==> src/rtl/vedic_pkg.sv <==
// ---------------------------------------------------------------------------
// vedic_pkg
// Shared definitions for the pipelined Vedic (Urdhva-Tiryagbhyam) multiplier:
// supported operand-width range, the per-beat arithmetic mode and the
// latency helper used by vedic_mul_pipe.
// ---------------------------------------------------------------------------
package vedic_pkg;

  localparam int VEDIC_MIN_W = 4;
  localparam int VEDIC_MAX_W = 64;

  // Per-beat operand interpretation, driven from the in_signed port
  typedef enum logic {
    VEDIC_UNSIGNED = 1'b0,
    VEDIC_SIGNED   = 1'b1
  } vedic_mode_e;

  // One magnitude stage, one leaf stage, then one stage per recombination
  // level; the last recombination level also applies the sign
  function automatic int vedic_latency(input int width);
    return $clog2(width) + 1;
  endfunction

endpackage

==> src/rtl/vedic_quad_combine.sv <==
// ---------------------------------------------------------------------------
// vedic_quad_combine
// Purely combinational recombination of four partial products of N-bit
// operand halves into one product of 2N-bit operands:
//   p = q0 + (q1 << N) + (q2 << N) + (q3 << 2N)
// Ports:
//   q0_i  [2N-1:0]  lo_a * lo_b
//   q1_i  [2N-1:0]  hi_a * lo_b
//   q2_i  [2N-1:0]  lo_a * hi_b
//   q3_i  [2N-1:0]  hi_a * hi_b
//   p_o   [4N-1:0]  combined product
// ---------------------------------------------------------------------------
module vedic_quad_combine
  import vedic_pkg::*;
#(
  parameter int N = 2
) (
  input  logic [2*N-1:0] q0_i,
  input  logic [2*N-1:0] q1_i,
  input  logic [2*N-1:0] q2_i,
  input  logic [2*N-1:0] q3_i,
  output logic [4*N-1:0] p_o
);

  // The shifts are written as zero-padded concatenations so every term is
  // already 4N bits wide; the sum of four full quadrant products always fits
  always_comb begin
    p_o = {{(2*N){1'b0}}, q0_i}
        + {{N{1'b0}}, q1_i, {N{1'b0}}}
        + {{N{1'b0}}, q2_i, {N{1'b0}}}
        + {q3_i, {(2*N){1'b0}}};
  end

endmodule

==> src/rtl/vedic_mul_pipe.sv <==
// ---------------------------------------------------------------------------
// vedic_mul_pipe
// Parametrised, pipelined Vedic multiplier. Operands are converted to
// magnitudes (S0), split into all 2x2 leaf products (S1) and recombined one
// quadrant level per stage (S2..S(L), L = log2(WIDTH)); the last level
// applies the sign. Latency is LATENCY = log2(WIDTH)+1 cycles. A single
// global advance moves every stage together; bubbles are not collapsed.
//
// Ports:
//   clk        in   clock, rising edge
//   rst_n      in   asynchronous active-low reset
//   in_valid   in   operand beat valid
//   in_ready   out  beat can be accepted this cycle
//   in_a       in   [WIDTH-1:0] multiplicand
//   in_b       in   [WIDTH-1:0] multiplier
//   in_signed  in   1 = two's-complement operands, 0 = unsigned
//   out_valid  out  product valid
//   out_ready  in   downstream accepts the product
//   out_p      out  [2*WIDTH-1:0] product
//   in_tag     in   [TAG_W-1:0] beat tag   (VEDIC_MUL_PIPE_TAG_EN only)
//   out_tag    out  [TAG_W-1:0] beat tag   (VEDIC_MUL_PIPE_TAG_EN only)
//
// Optional feature macro: VEDIC_MUL_PIPE_TAG_EN adds a TAG_W-bit tag that
// travels with each beat and emerges aligned with its product.
// ---------------------------------------------------------------------------
module vedic_mul_pipe
  import vedic_pkg::*;
#(
  parameter int WIDTH = 8
`ifdef VEDIC_MUL_PIPE_TAG_EN
  ,
  parameter int TAG_W = 4
`endif
) (
  input  logic                 clk,
  input  logic                 rst_n,
  input  logic                 in_valid,
  output logic                 in_ready,
  input  logic [WIDTH-1:0]     in_a,
  input  logic [WIDTH-1:0]     in_b,
  input  logic                 in_signed,
  output logic                 out_valid,
  input  logic                 out_ready,
  output logic [2*WIDTH-1:0]   out_p
`ifdef VEDIC_MUL_PIPE_TAG_EN
  ,
  input  logic [TAG_W-1:0]     in_tag,
  output logic [TAG_W-1:0]     out_tag
`endif
);

  localparam int LATENCY = vedic_latency(WIDTH);
  localparam int LVLS    = $clog2(WIDTH);
  // All product levels live in one flat vector: level k holds
  // (WIDTH/2^k)^2 products of 2^(k+1) bits, i.e. 2*WIDTH^2/2^k bits, so the
  // levels together occupy 2*WIDTH^2 - 2*WIDTH bits and the final product
  // sits in the top 2*WIDTH bits.
  localparam int PW_TOT  = 2*WIDTH*WIDTH - 2*WIDTH;

  if (((WIDTH & (WIDTH - 1)) != 0) || (WIDTH < VEDIC_MIN_W) || (WIDTH > VEDIC_MAX_W)) begin : g_bad_width
    $error("vedic_mul_pipe: WIDTH=%0d must be a power of two in [%0d,%0d]",
           WIDTH, VEDIC_MIN_W, VEDIC_MAX_W);
  end
  if (LATENCY != LVLS + 1) begin : g_bad_latency
    $error("vedic_mul_pipe: latency helper disagrees with stage count");
  end

  logic              adv;
  vedic_mode_e       mode;
  logic [WIDTH-1:0]  magA_d, magB_d, magA_q, magB_q;
  logic              neg_d;
  logic [LVLS:0]     valid_q;
  logic [LVLS-1:0]   neg_q;
  logic [PW_TOT-1:0] prod_d, prod_q;

  // Whole pipeline moves when the output slot is empty or being drained
  assign adv       = !valid_q[LVLS] || out_ready;
  assign in_ready  = adv;
  assign out_valid = valid_q[LVLS];
  assign out_p     = prod_q[PW_TOT-1 -: 2*WIDTH];

  // Magnitude conversion; -2^(WIDTH-1) negates to itself, which read as
  // unsigned is exactly its magnitude, so no extra bit is needed
  always_comb begin
    mode   = vedic_mode_e'(in_signed);
    magA_d = in_a;
    magB_d = in_b;
    neg_d  = 1'b0;
    if (mode == VEDIC_SIGNED) begin
      if (in_a[WIDTH-1]) magA_d = -in_a;
      if (in_b[WIDTH-1]) magB_d = -in_b;
      neg_d = in_a[WIDTH-1] ^ in_b[WIDTH-1];
    end
  end

  // Operand stage plus the valid/sign shift chains that shadow the product
  // levels: index 0 belongs to S0, index k to recombination level k
  always_ff @(posedge clk or negedge rst_n) begin
    if (!rst_n) begin
      valid_q <= '0;
      neg_q   <= '0;
      magA_q  <= '0;
      magB_q  <= '0;
    end else if (adv) begin
      valid_q <= {valid_q[LVLS-1:0], in_valid};
      neg_q   <= {neg_q[LVLS-2:0], neg_d};
      magA_q  <= magA_d;
      magB_q  <= magB_d;
    end
  end

  // Level k works on operand chunks of N = 2^k bits; element (i,j) is the
  // product of a-chunk i and b-chunk j, stored at index i*M + j
  for (genvar k = 1; k <= LVLS; k++) begin : g_lvl
    localparam int N   = 1 << k;
    localparam int M   = WIDTH / N;
    localparam int PW  = 2 * N;
    localparam int OFF = 2*WIDTH*WIDTH - ((4*WIDTH*WIDTH) >> k);

    if (k == 1) begin : g_leaf
      for (genvar i = 0; i < M; i++) begin : g_i
        for (genvar j = 0; j < M; j++) begin : g_j
          assign prod_d[OFF + (i*M + j)*PW +: PW] =
            {2'b00, magA_q[2*i +: 2]} * {2'b00, magB_q[2*j +: 2]};
        end
      end
    end else begin : g_comb
      localparam int PM   = 2 * M;
      localparam int PPW  = N;
      localparam int POFF = 2*WIDTH*WIDTH - ((4*WIDTH*WIDTH) >> (k - 1));
      for (genvar i = 0; i < M; i++) begin : g_i
        for (genvar j = 0; j < M; j++) begin : g_j
          logic [PW-1:0] sum;
          vedic_quad_combine #(.N(N/2)) u_comb (
            .q0_i(prod_q[POFF + ((2*i)  *PM + 2*j)  *PPW +: PPW]),
            .q1_i(prod_q[POFF + ((2*i+1)*PM + 2*j)  *PPW +: PPW]),
            .q2_i(prod_q[POFF + ((2*i)  *PM + 2*j+1)*PPW +: PPW]),
            .q3_i(prod_q[POFF + ((2*i+1)*PM + 2*j+1)*PPW +: PPW]),
            .p_o (sum)
          );
          // Only the final level (a single product) carries the sign
          if (k == LVLS) begin : g_sign
            assign prod_d[OFF +: PW] = neg_q[LVLS-1] ? -sum : sum;
          end else begin : g_plain
            assign prod_d[OFF + (i*M + j)*PW +: PW] = sum;
          end
        end
      end
    end
  end

  // All product levels register together; holding on stall keeps out_p stable
  always_ff @(posedge clk or negedge rst_n) begin
    if (!rst_n) begin
      prod_q <= '0;
    end else if (adv) begin
      prod_q <= prod_d;
    end
  end

`ifdef VEDIC_MUL_PIPE_TAG_EN
  logic [TAG_W-1:0] tag_q [LVLS+1];

  // Tag rides alongside its beat through the same number of stages
  always_ff @(posedge clk or negedge rst_n) begin
    if (!rst_n) begin
      for (int s = 0; s <= LVLS; s++) tag_q[s] <= '0;
    end else if (adv) begin
      tag_q[0] <= in_tag;
      for (int s = 1; s <= LVLS; s++) tag_q[s] <= tag_q[s-1];
    end
  end

  assign out_tag = tag_q[LVLS];
`endif

endmodule
==> config.mk <==
export PLATFORM = ihp-sg13g2
export DESIGN_NAME = vedic_mul_pipe
export DESIGN_NICKNAME = d
export VERILOG_FILES = /design/src/rtl/vedic_pkg.sv /design/src/rtl/vedic_quad_combine.sv /design/src/rtl/vedic_mul_pipe.sv
export SDC_FILE = /design/constraint.sdc
export NUM_CORES = 1
export LEC_CHECK = 0
export BUFFER_PORTS_ARGS = -buffer_cell sg13g2_buf_2
export CORE_AREA = 18 18 220 173
export CTS_CLUSTER_SIZE = 5
export DETAILED_ROUTE_END_ITERATION = 7
export DIE_AREA = 0 0 238 191
export GPL_ROUTABILITY_DRIVEN = 0
export GPL_TIMING_DRIVEN = 0
export PLACE_DENSITY = 0.76
export SLEW_MARGIN = 5
export SYNTH_ARGS = -nofsm -noshare
export SYNTH_HDL_FRONTEND = slang
export SYNTH_SLANG_ARGS = --single-unit
==> constraint.sdc <==
create_clock -name clk -period 2.3 [get_ports clk]
set_input_delay 0.46 -clock clk [delete_from_list [all_inputs] [get_ports clk]]
set_output_delay 0.46 -clock clk [all_outputs]
set_load 0.01 [all_outputs]
# Word-level counts from Yosys, hierarchy flattened
# Index checks and enable logic that the tools add are counted.
[op_classes]
add_sub_neg = 18
mul = 16
div_mod_pow = 0
n_lt_le_gt_ge = 0
eq_ne = 0
shift = 0
n_mux = 6
bitwise = 1
n_reduce_logical = 2
[op_table]
columns = ["operator", "n"]
rows = [
  ["multiplier 2 x 2 -> 4 bit", 16],
  ["adder 8 x 6 -> 8 bit", 4],
  ["adder 8 bit", 4],
  ["two-way mux 8 bit", 4],
  ["adder 4 x 6 -> 7 bit", 4],
  ["adder 16 x 12 -> 16 bit", 1],
  ["adder 16 bit", 1],
  ["two-way mux 16 bit", 1],
  ["negation 16 bit", 1],
  ["negation 8 bit", 2],
  ["adder 8 x 12 -> 13 bit", 1],
  ["zero test 1 bit", 1],
  ["logical OR 1 bit", 1],
  ["two-way mux 1 bit", 1],
  ["bitwise XOR 1 bit", 1],
]
[word_totals]
register_bits = 135
latchBits = 0
ram_bits = 0
mem_bits_ro = 0
input_bits = 21
out_inout_bits = 18
word_cells = 48
memories = 0

# Longest topological paths before layout
# Gate-level depths: netlist (run 1).
[depth]
word_depth = 5
mapped_depth = 19
depth_no_buf = 13

# Cells and area by module
# From an unflattened synthesis (run 1), not the netlist that was laid out.
[unflattened]
cells_unflattened = 1051
area_unflattened_um2 = 15726.8
[modules_own_cells]
columns = ["mod", "n_inst", "cells_each", "area_per_inst_um2"]
rows = [
  ["vedic_mul_pipe", 1, 628, 11350.9],
  ["vedic_quad_combine at g_lvl[2].g_comb.g_i[0].g_j[0].u_comb ...", 4, 58, 620.4],
  ["vedic_quad_combine at g_lvl[3].g_comb.g_i[0].g_j[0].u_comb", 1, 191, 1894.1],
]

# Least setup slack after synthesis (run 1)
# No wires, ideal clock.
[synth_timing]
path_kind = "register -> register"
start = "register prod_q[68]"
end = "register prod_q[111]"
setup_time_ps = 126
t_arrival_ps = 2197
required_ps = 2174
setup_slack_ps = -23
stages_incl_launch_ff = 20
path_cell_list = "dfrbpq_1 > buf_16 > a22oi_1 > o21ai_1 > buf_2 > a21o_1 > buf_4 > a21oi_1 > nor4_2 > or2_1 > buf_4 > a22oi_1 > buf_2 > and3_1 > or4_1 > a21o_1 > buf_4 > a21o_1 > and4_1 > nor3_2"
[synth_via]
elab_chain_cells = 5
[synth_lines]
columns = ["item", "line", "source"]
rows = [
  ["from (decl)", "vedic_mul_pipe.sv:74", "logic [PW_TOT-1:0] prod_d, prod_q;"],
  ["from (signal assigned)", "vedic_mul_pipe.sv:157", "prod_q <= prod_d;"],
  ["adder 8 x 12 -> 13 bit (*)", "vedic_quad_combine.sv:29", "+ {{N{1'b0}}, q1_i, {N{1'b0}}}"],
  ["adder 16 x 12 -> 16 bit (*)", "vedic_quad_combine.sv:30", "+ {{N{1'b0}}, q2_i, {N{1'b0}}}"],
  ["adder 16 bit (*)", "vedic_quad_combine.sv:31", "+ {q3_i, {(2*N){1'b0}}};"],
  ["negation 16 bit", "vedic_mul_pipe.sv:143", "assign prod_d[OFF +: PW] = neg_q[LVLS-1] ? -sum : sum;"],
  ["two-way mux 16 bit (*)", "vedic_mul_pipe.sv:143", ""],
]
# Mark *: on every way between the ends. The rest lies on a longest branch, timed or not.
# A chain may end at the register's enable or synchronous reset.

# Worst setup path in the final report (run 1)
[layout_timing]
start = "register prod_q[80]"
end = "register prod_q[111]"
# Same word-level chain as after synthesis.

==> run metrics, run 1 <==
H-tree depth=5; Final #Nets=1,403; Post-Syn Area=0.0166 sq mm; Longest Clk Path Bufs=3; vias per cell=6.36; wire per inst=27.2 um; WL Metal4=2480 um; sequential cell area fraction in the yosys report=40.0%; Core Region=0.0305 sq mm; max_slew headroom=85.3%; status=complete, but fails checks; clk sink count=135; Worst setup EP type=flip-flop; DR vias=8,817; hold_buf cts=0; Worst-Skew Late Latency=0.38 ns; failing checks=max-fanout violations, negative setup slack; Worst Clk Skew=0.0197 ns; largest net degree at the start of global routing=17; final hold viol count=0; port bufs=37; worst ir drop on vdd=18,800 uV; drt first pass iters=4; clk slew on worst S/H paths=0.02 ns; Setup TNS=-0.806 ns; global-route wire length before repair=58,500 um; HPWL Detailed=28,100 um; average instance area after synthesis=14.2 sq um; Max Cap Viol=0; DRC errors left=0; Post-DRT Antenna Nets=0; Metal3 wire len=17,800 um; Syn-to-layout area delta=18.0%; Boundary Pins=39; synth warn=1; Pwr Density=669 mW/mm^2; max-fanout violation count=1; Worst Slack Setup Final=-0.180 ns; CTS tree=built; Worst Hold Class=in -> reg; Synth cell types=32; Worst Path Arrival=2.74 ns; Place WS=-0.539 ns; final setup vio count=6; Metal2 wire length=17,400 um; antenna violations before repair=0; num rows=40; Critical Path RT=2.56 ns; Final Max Slew Viols=0; worst slew pin tran=0.370 ns; Starting Density=54.3%; Startpoint Class=flip-flop; Die Ht=191 um; shortest period the worst path allows=2.48 ns; Leak=808 nW; All-Layer GR Usage=11.0%; Num CTS Buffers=49; RSZ-0062 raised after global routing=true; syn_nets=1,188; number of global-route vias before repair=8,659; die area=0.0455 sq mm; Final Cycle Share=108%; Die Wd=238 um; hold slack=0.270 ns; share of cells above drive strength 1=9.81%; Finished Core Util=64.1%; initial DRC count=563; Cells after DPL=1,284; critical path peak fanout=8; Tap Count=0; final wirelength=37,700 um; Crit Path Class=reg -> reg; total gr overflow=0; antenna cells=0; Post-Syn Instances=1,167; root buf cell=buf_8; Finished Layout Cells=1,387; Yosys reg bits=135; fmax=0.403 GHz
-- metal layers --
layer	vias up	part of all wire, %	track usage (%)
Metal5	-	0.20	0
Metal4	9	6.6	0.767
Metal3	360	47	18.7
Metal2	3996	46	25.5
Metal1	4452	-	-
-- stage by stage --
stage / power (mW) / cell area, sq um
2_1_floorplan: 8.27 / 16600
3_3_place_gp: 9.27 / 16900
3_5_place_dp: 9.62 / 17500
4_1_cts: 12.8 / 19400
5_1_grt: 13.8 / 19500
6_report: 13.1 / 19500
-- cells by family (layout without fill, tap and decap cells) --
| family | Yosys count | in the layout | share of synthesized area (%) |
|---|---|---|---|
| XOR/XNOR | 143 | 143 | 12.5 |
| multiplexers | 19 | 19 | 2.08 |
| buffers and inverters | 148 | 368 | 6.80 |
| AO/OA/AOI/OAI | 291 | 291 | 16.9 |
| flip-flops | 135 | 135 | 40.0 |
| AND/OR/NAND/NOR | 431 | 431 | 21.7 |
-- registers in the layout (all words and copies together), names as in the netlist --
name and cells:
prod_q 112, magA_q 8, magB_q 8, valid_q 4, neg_q 3
-- critical path, stage by stage (launching register included) --
cell and delay (ns):
dfrbpq_2 0.19, buf_8 0.08, buf_1 0.07, and2_1 0.09
a22oi_1 0.11, nand4_1 0.22, buf_1 0.12, o21ai_1 0.06
o21ai_1 0.14, buf_1 0.11, nand2b_1 0.10, a221oi_1 0.16
o21ai_1 0.11, buf_2 0.11, o21ai_1 0.12, xor2_1 0.13
buf_2 0.12, a21o_1 0.13, and4_1 0.17, nor3_2 0.04
-- path summary, 6_finish.rpt --
check,from,endpoint,slack [ns],cells past startpoint
max in group asynchronous,rst_n,prod_q[26]$_DFFE_PN0P_,1.03,5
min in group asynchronous,rst_n,prod_q[74]$_DFFE_PN0P_,0.45,2
min,in_valid,valid_q[0]$_DFFE_PN0P_,0.27,2
max,prod_q[80]$_DFFE_PN0P_,prod_q[111]$_DFFE_PN0P_,-0.18,19
min reg2reg,prod_q[102]$_DFFE_PN0P_,prod_q[102]$_DFFE_PN0P_,0.28,2
max reg2reg,prod_q[80]$_DFFE_PN0P_,prod_q[111]$_DFFE_PN0P_,-0.18,19
-- synth_stat cells --
cell type | instances | area share [%]
and2_1 | 10 | 0.55
mux2_1 | 19 | 2.1
xnor2_1 | 122 | 11
and4_1 | 6 | 0.53
nor2_1 | 70 | 3.1
nor4_2 | 1 | 0.13
dfrbpq_1 | 135 | 40
nand4_1 | 26 | 1.7
buf_8 | 2 | 0.29
inv_1 | 42 | 1.4
or4_1 | 2 | 0.18
o21ai_1 | 189 | 10
nand3b_1 | 3 | 0.23
buf_4 | 7 | 0.61
nor2b_1 | 12 | 0.66
xor2_1 | 21 | 1.8
and3_1 | 8 | 0.61
nand3_1 | 20 | 1.1
a22oi_1 | 15 | 0.98
nor4_1 | 6 | 0.39
buf_1 | 93 | 4.1
buf_2 | 3 | 0.16
nor3_1 | 12 | 0.66
a221oi_1 | 13 | 1.1
nand2_1 | 200 | 8.8
a21o_1 | 17 | 1.3
or3_1 | 3 | 0.23
nand2b_1 | 29 | 1.6
a21oi_1 | 57 | 3.1
nor3_2 | 1 | 0.099
buf_16 | 1 | 0.27
or2_1 | 22 | 1.2
-- area by class of cell --
| cell class | instances | area, sq um |
|---|---|---|
| Fill cell | 1552 | 10900 |
| Multi-Input combinational cell | 884 | 8920 |
| Sequential cell | 135 | 6620 |
| Clock buffer | 49 | 1500 |
| Timing Repair Buffer | 171 | 1440 |
| Buffer | 99 | 787 |
| Inverter | 42 | 229 |
| Clock inverter | 7 | 38.1 |
-- power by group --
| group | switching, mW | internal (mW) |
|---|---|---|
| Clock | 0.904 | 2.07 |
| Combinational | 3.11 | 2.29 |
| Sequential | 0.336 | 4.36 |
| Total | 4.35 | 8.72 |
-- layout by cell type (no fill, tap or decap), types with 6 or more instances in the layout --
cell type and instances:
a21o_1 17, buf_2 47, and2_1 10, a221oi_1 13, xor2_1 21, and4_1 6, a22oi_1 15, buf_8 42
nand2_1 200, nand3_1 20, nor2_1 65, o21ai_1 189, xnor2_1 122, mux2_1 19, buf_16 16, nor2b_1 12
and3_1 7, or2_1 22, a21oi_1 50, nor3_2 6, dfrbpq_1 130, nand4_1 26, inv_1 49, nand2b_1 29
a21oi_2 7, nor3_1 7, buf_1 209
-- timing repair --
item | 4_1_cts | 5_1_grt
setup buffers | 44 | 14
endpoints found under the setup margin | 6 | 11
gates resized for setup | 30 | 19
pin swaps | 31 | 31
Note: power is estimated with default switching activity, not from simulation.
==> run 2, diff against run 1 <==
--- a/config.mk
+++ b/config.mk
@@ -6,14 +6,16 @@
 export NUM_CORES = 1
 export LEC_CHECK = 0
 export BUFFER_PORTS_ARGS = -buffer_cell sg13g2_buf_2
-export CORE_AREA = 18 18 220 173
+export CORE_AREA = 18 18 215 169
 export CTS_CLUSTER_SIZE = 5
 export DETAILED_ROUTE_END_ITERATION = 7
-export DIE_AREA = 0 0 238 191
+export DIE_AREA = 0 0 233 187
 export GPL_ROUTABILITY_DRIVEN = 0
 export GPL_TIMING_DRIVEN = 0
 export PLACE_DENSITY = 0.76
-export SLEW_MARGIN = 5
+export SETUP_SLACK_MARGIN = 0.3
+export SLEW_MARGIN = 30
 export SYNTH_ARGS = -nofsm -noshare
 export SYNTH_HDL_FRONTEND = slang
+export SYNTH_HIERARCHICAL = 1
 export SYNTH_SLANG_ARGS = --single-unit
==> run metrics, run 2 <==
status=complete, but fails checks; failing checks=max-fanout violations, negative setup slack; Tap Count=0; DRC errors left=0; worst slew pin tran=0.442 ns; max-fanout violation count=1; RSZ-0062 raised after global routing=true; port bufs=38; drt first pass iters=5; Yosys reg bits=135; top area cells in the synthesized netlist=dfrbpq_1, xnor2_1, nand2_1, o21ai_1, mux2_1; antenna violations before repair=0; Worst Path Arrival=2.62 ns; syn_nets=1,072; clk sink count=135; vias per cell=6.60; DR vias=8,264; Worst Reg-to-Reg Cells=16; Starting Density=54.3%; Leak=778 nW; antenna cells=0; commonest cells after routing, fill and taps aside=nand2_1, buf_1, dfrbpq_1; Final Cycle Share=103%; final setup vio count=4; final hold viol count=0; switching share of total power=32.2%; Final Max Slew Viols=0; HPWL Detailed=25,500 um; power share of the sequential group=39.1%; Num CTS Buffers=49; sequential cell area fraction in the yosys report=42.1%; Pwr Density=674 mW/mm^2; count leader, synth=nand2_1; post-synth top area share=42.1%; share of cells above drive strength 1=10.5%; Setup TNS=-0.160 ns; Crit Path Class=reg -> reg; max reg flops=112; global-route wire length before repair=53,300 um; Crit Reg-Reg Endpoint=prod_q[110]$_DFFE_PN0P_; worst ir drop on vdd=16,500 uV; Boundary Pins=39; worst r2r src=prod_q[81]$_DFFE_PN0P_; largest registers=prod_q x112, magA_q x8, magB_q x8; leading area contributor after synthesis=dfrbpq_1; Critical Path RT=2.55 ns; Post-DRT Antenna Nets=0; wire per inst=27.3 um; CTS tree=built; max_slew headroom=82.4%; Synth cell types=34; Die Wd=233 um; critical path peak fanout=5; H-tree depth=5; R2R Setup Slk=-0.07 ns; clk slew on worst S/H paths=0.03 ns; Worst Hold Class=reg -> reg; P_int=8.48 mW; largest net degree at the start of global routing=17; Crit. Startpoint=prod_q[81]$_DFFE_PN0P_; Clock power frac=23.6%; Worst Slack Setup Final=-0.0712 ns; fmax=0.422 GHz; num rows=39; hold_buf cts=0; Worst-Skew Late Latency=0.37 ns; Synth top cells by count=nand2_1, dfrbpq_1, o21ai_1; Core Region=0.0289 sq mm; Post-Syn Instances=1,051; shortest period the worst path allows=2.37 ns; Max Cap Viol=0; Primary FF master, synth=dfrbpq_1; average instance area after synthesis=15.0 sq um; All-Layer GR Usage=10.5%; Top reg by flops=prod_q; Critical Path End=prod_q[110]$_DFFE_PN0P_; Longest Clk Path Bufs=3; synth warn=8; die area=0.0436 sq mm; Die Ht=187 um; final wirelength=34,200 um; combinational share of power=37.3%; total gr overflow=0; Worst Clk Skew=0.00972 ns; commonest non-fill, non-tap cell in the layout=nand2_1; Post-Syn Area=0.0157 sq mm; Final #Nets=1,268; initial DRC count=576; Switch Pwr=4.03 mW; root buf cell=buf_8; number of global-route vias before repair=8,120; Worst setup EP type=flip-flop; Syn-to-layout area delta=18.0%; Startpoint Class=flip-flop; Tot Pwr=12.5 mW
run 2: cell types whose count changed after synthesis, moves of 9 or more:
cell	previous run	this run
nand2_1	200	169
nand2b_1	29	15
xnor2_1	122	93
a21oi_1	57	43
o21ai_1	189	126
buf_1	93	70
nor3_1	12	35
nor2b_1	12	3
a21o_1	17	27
mux2_1	19	42
nor2_1	70	49
run 2: cell type report:
cell class,count,area (sq um)
fillers,1407,10400
multi-input cells,795,8360
flip-flops and latches,135,6620
clock buffers,49,1500
repair buffers,145,1200
plain buffers,77,593
inverters,44,243
clock inverters,7,38.1
run 2: per-layer routing:
layer   routed length [um]  share of wire, %  track usage [%]  vias to the layer above
Metal3               16300                48             17.8                      289
Metal1                   -                 -                -                     4118
Metal5                  46              0.13                0                        -
Metal2               16100                47             24.5                     3852
Metal4                1740               5.1            0.373                        5
run 2: power by group through the flow:
stage | Combinational, mW | Clock, mW | Sequential, mW
finish | 4.67 | 2.95 | 4.89
global route | 5.13 | 3.08 | 4.97
CTS | 4.32 | 2.96 | 4.88
detailed placement | 4.14 | 0 | 4.92
global placement | 3.81 | 0 | 4.95
floorplan | 3.04 | 0 | 4.77
run 2: what timing repair did:
action,in CTS,in global routing
resized for setup,13,9
pin swaps,13,5
setup buffers,22,10
endpoints found under the setup margin,8,9
run 2: worst min path at each step:
stage                                  from                      end  cells past startpoint
CTS                                in_valid   valid_q[0]$_DFFE_PN0P_                      2
detailed placement  prod_q[103]$_DFFE_PN0P_  prod_q[103]$_DFFE_PN0P_                      2
global route                       in_valid   valid_q[0]$_DFFE_PN0P_                      2
floorplan             prod_q[1]$_DFFE_PN0P_    prod_q[1]$_DFFE_PN0P_                      2
global placement     prod_q[98]$_DFFE_PN0P_   prod_q[98]$_DFFE_PN0P_                      2
finish               prod_q[99]$_DFFE_PN0P_   prod_q[99]$_DFFE_PN0P_                      2
run 2: logic make-up (layout without fill, tap and decap cells):
logic type	after synthesis	count (layout)	synth area share, %
and+or+nand+nor	407	407	22.4
AOI/OAI and AO/OA	228	228	14.6
DFF	135	135	42.1
buffers and inverters	121	322	5.17
xor gates and xnor gates	118	118	10.9
muxes	42	42	4.85
run 2: through the flow:
step / std cells / util (%) / cell area [sq um] / setup WS [ns] / hold WS [ns]
after floorplan: 1051 / - / 15700 / 0.173 / 0.260
after global placement: 1089 / 55.6 / 16100 / -0.141 / 0.273
after detailed placement: 1164 / 57.5 / 16600 / -0.197 / 0.277
after CTS: 1242 / 63.6 / 18400 / -0.0187 / 0.267
after global routing: 1252 / 64.1 / 18600 / -0.178 / 0.256
final: 1252 / 64.1 / 18600 / -0.0712 / 0.277
run 2: critical path, cell delays in order (launching register included):
cell and delay [ns]:
dfrbpq_2 0.21, and2_1 0.10, buf_8 0.08, buf_1 0.07, nand2_1 0.04, nand2_1 0.06
a221oi_1 0.21, a21o_1 0.13, nand3_1 0.20, mux2_1 0.19, nand4_1 0.14, xor2_1 0.16
nor4_2 0.19, nand4_1 0.16, buf_2 0.13, or4_1 0.16, nand3_1 0.04
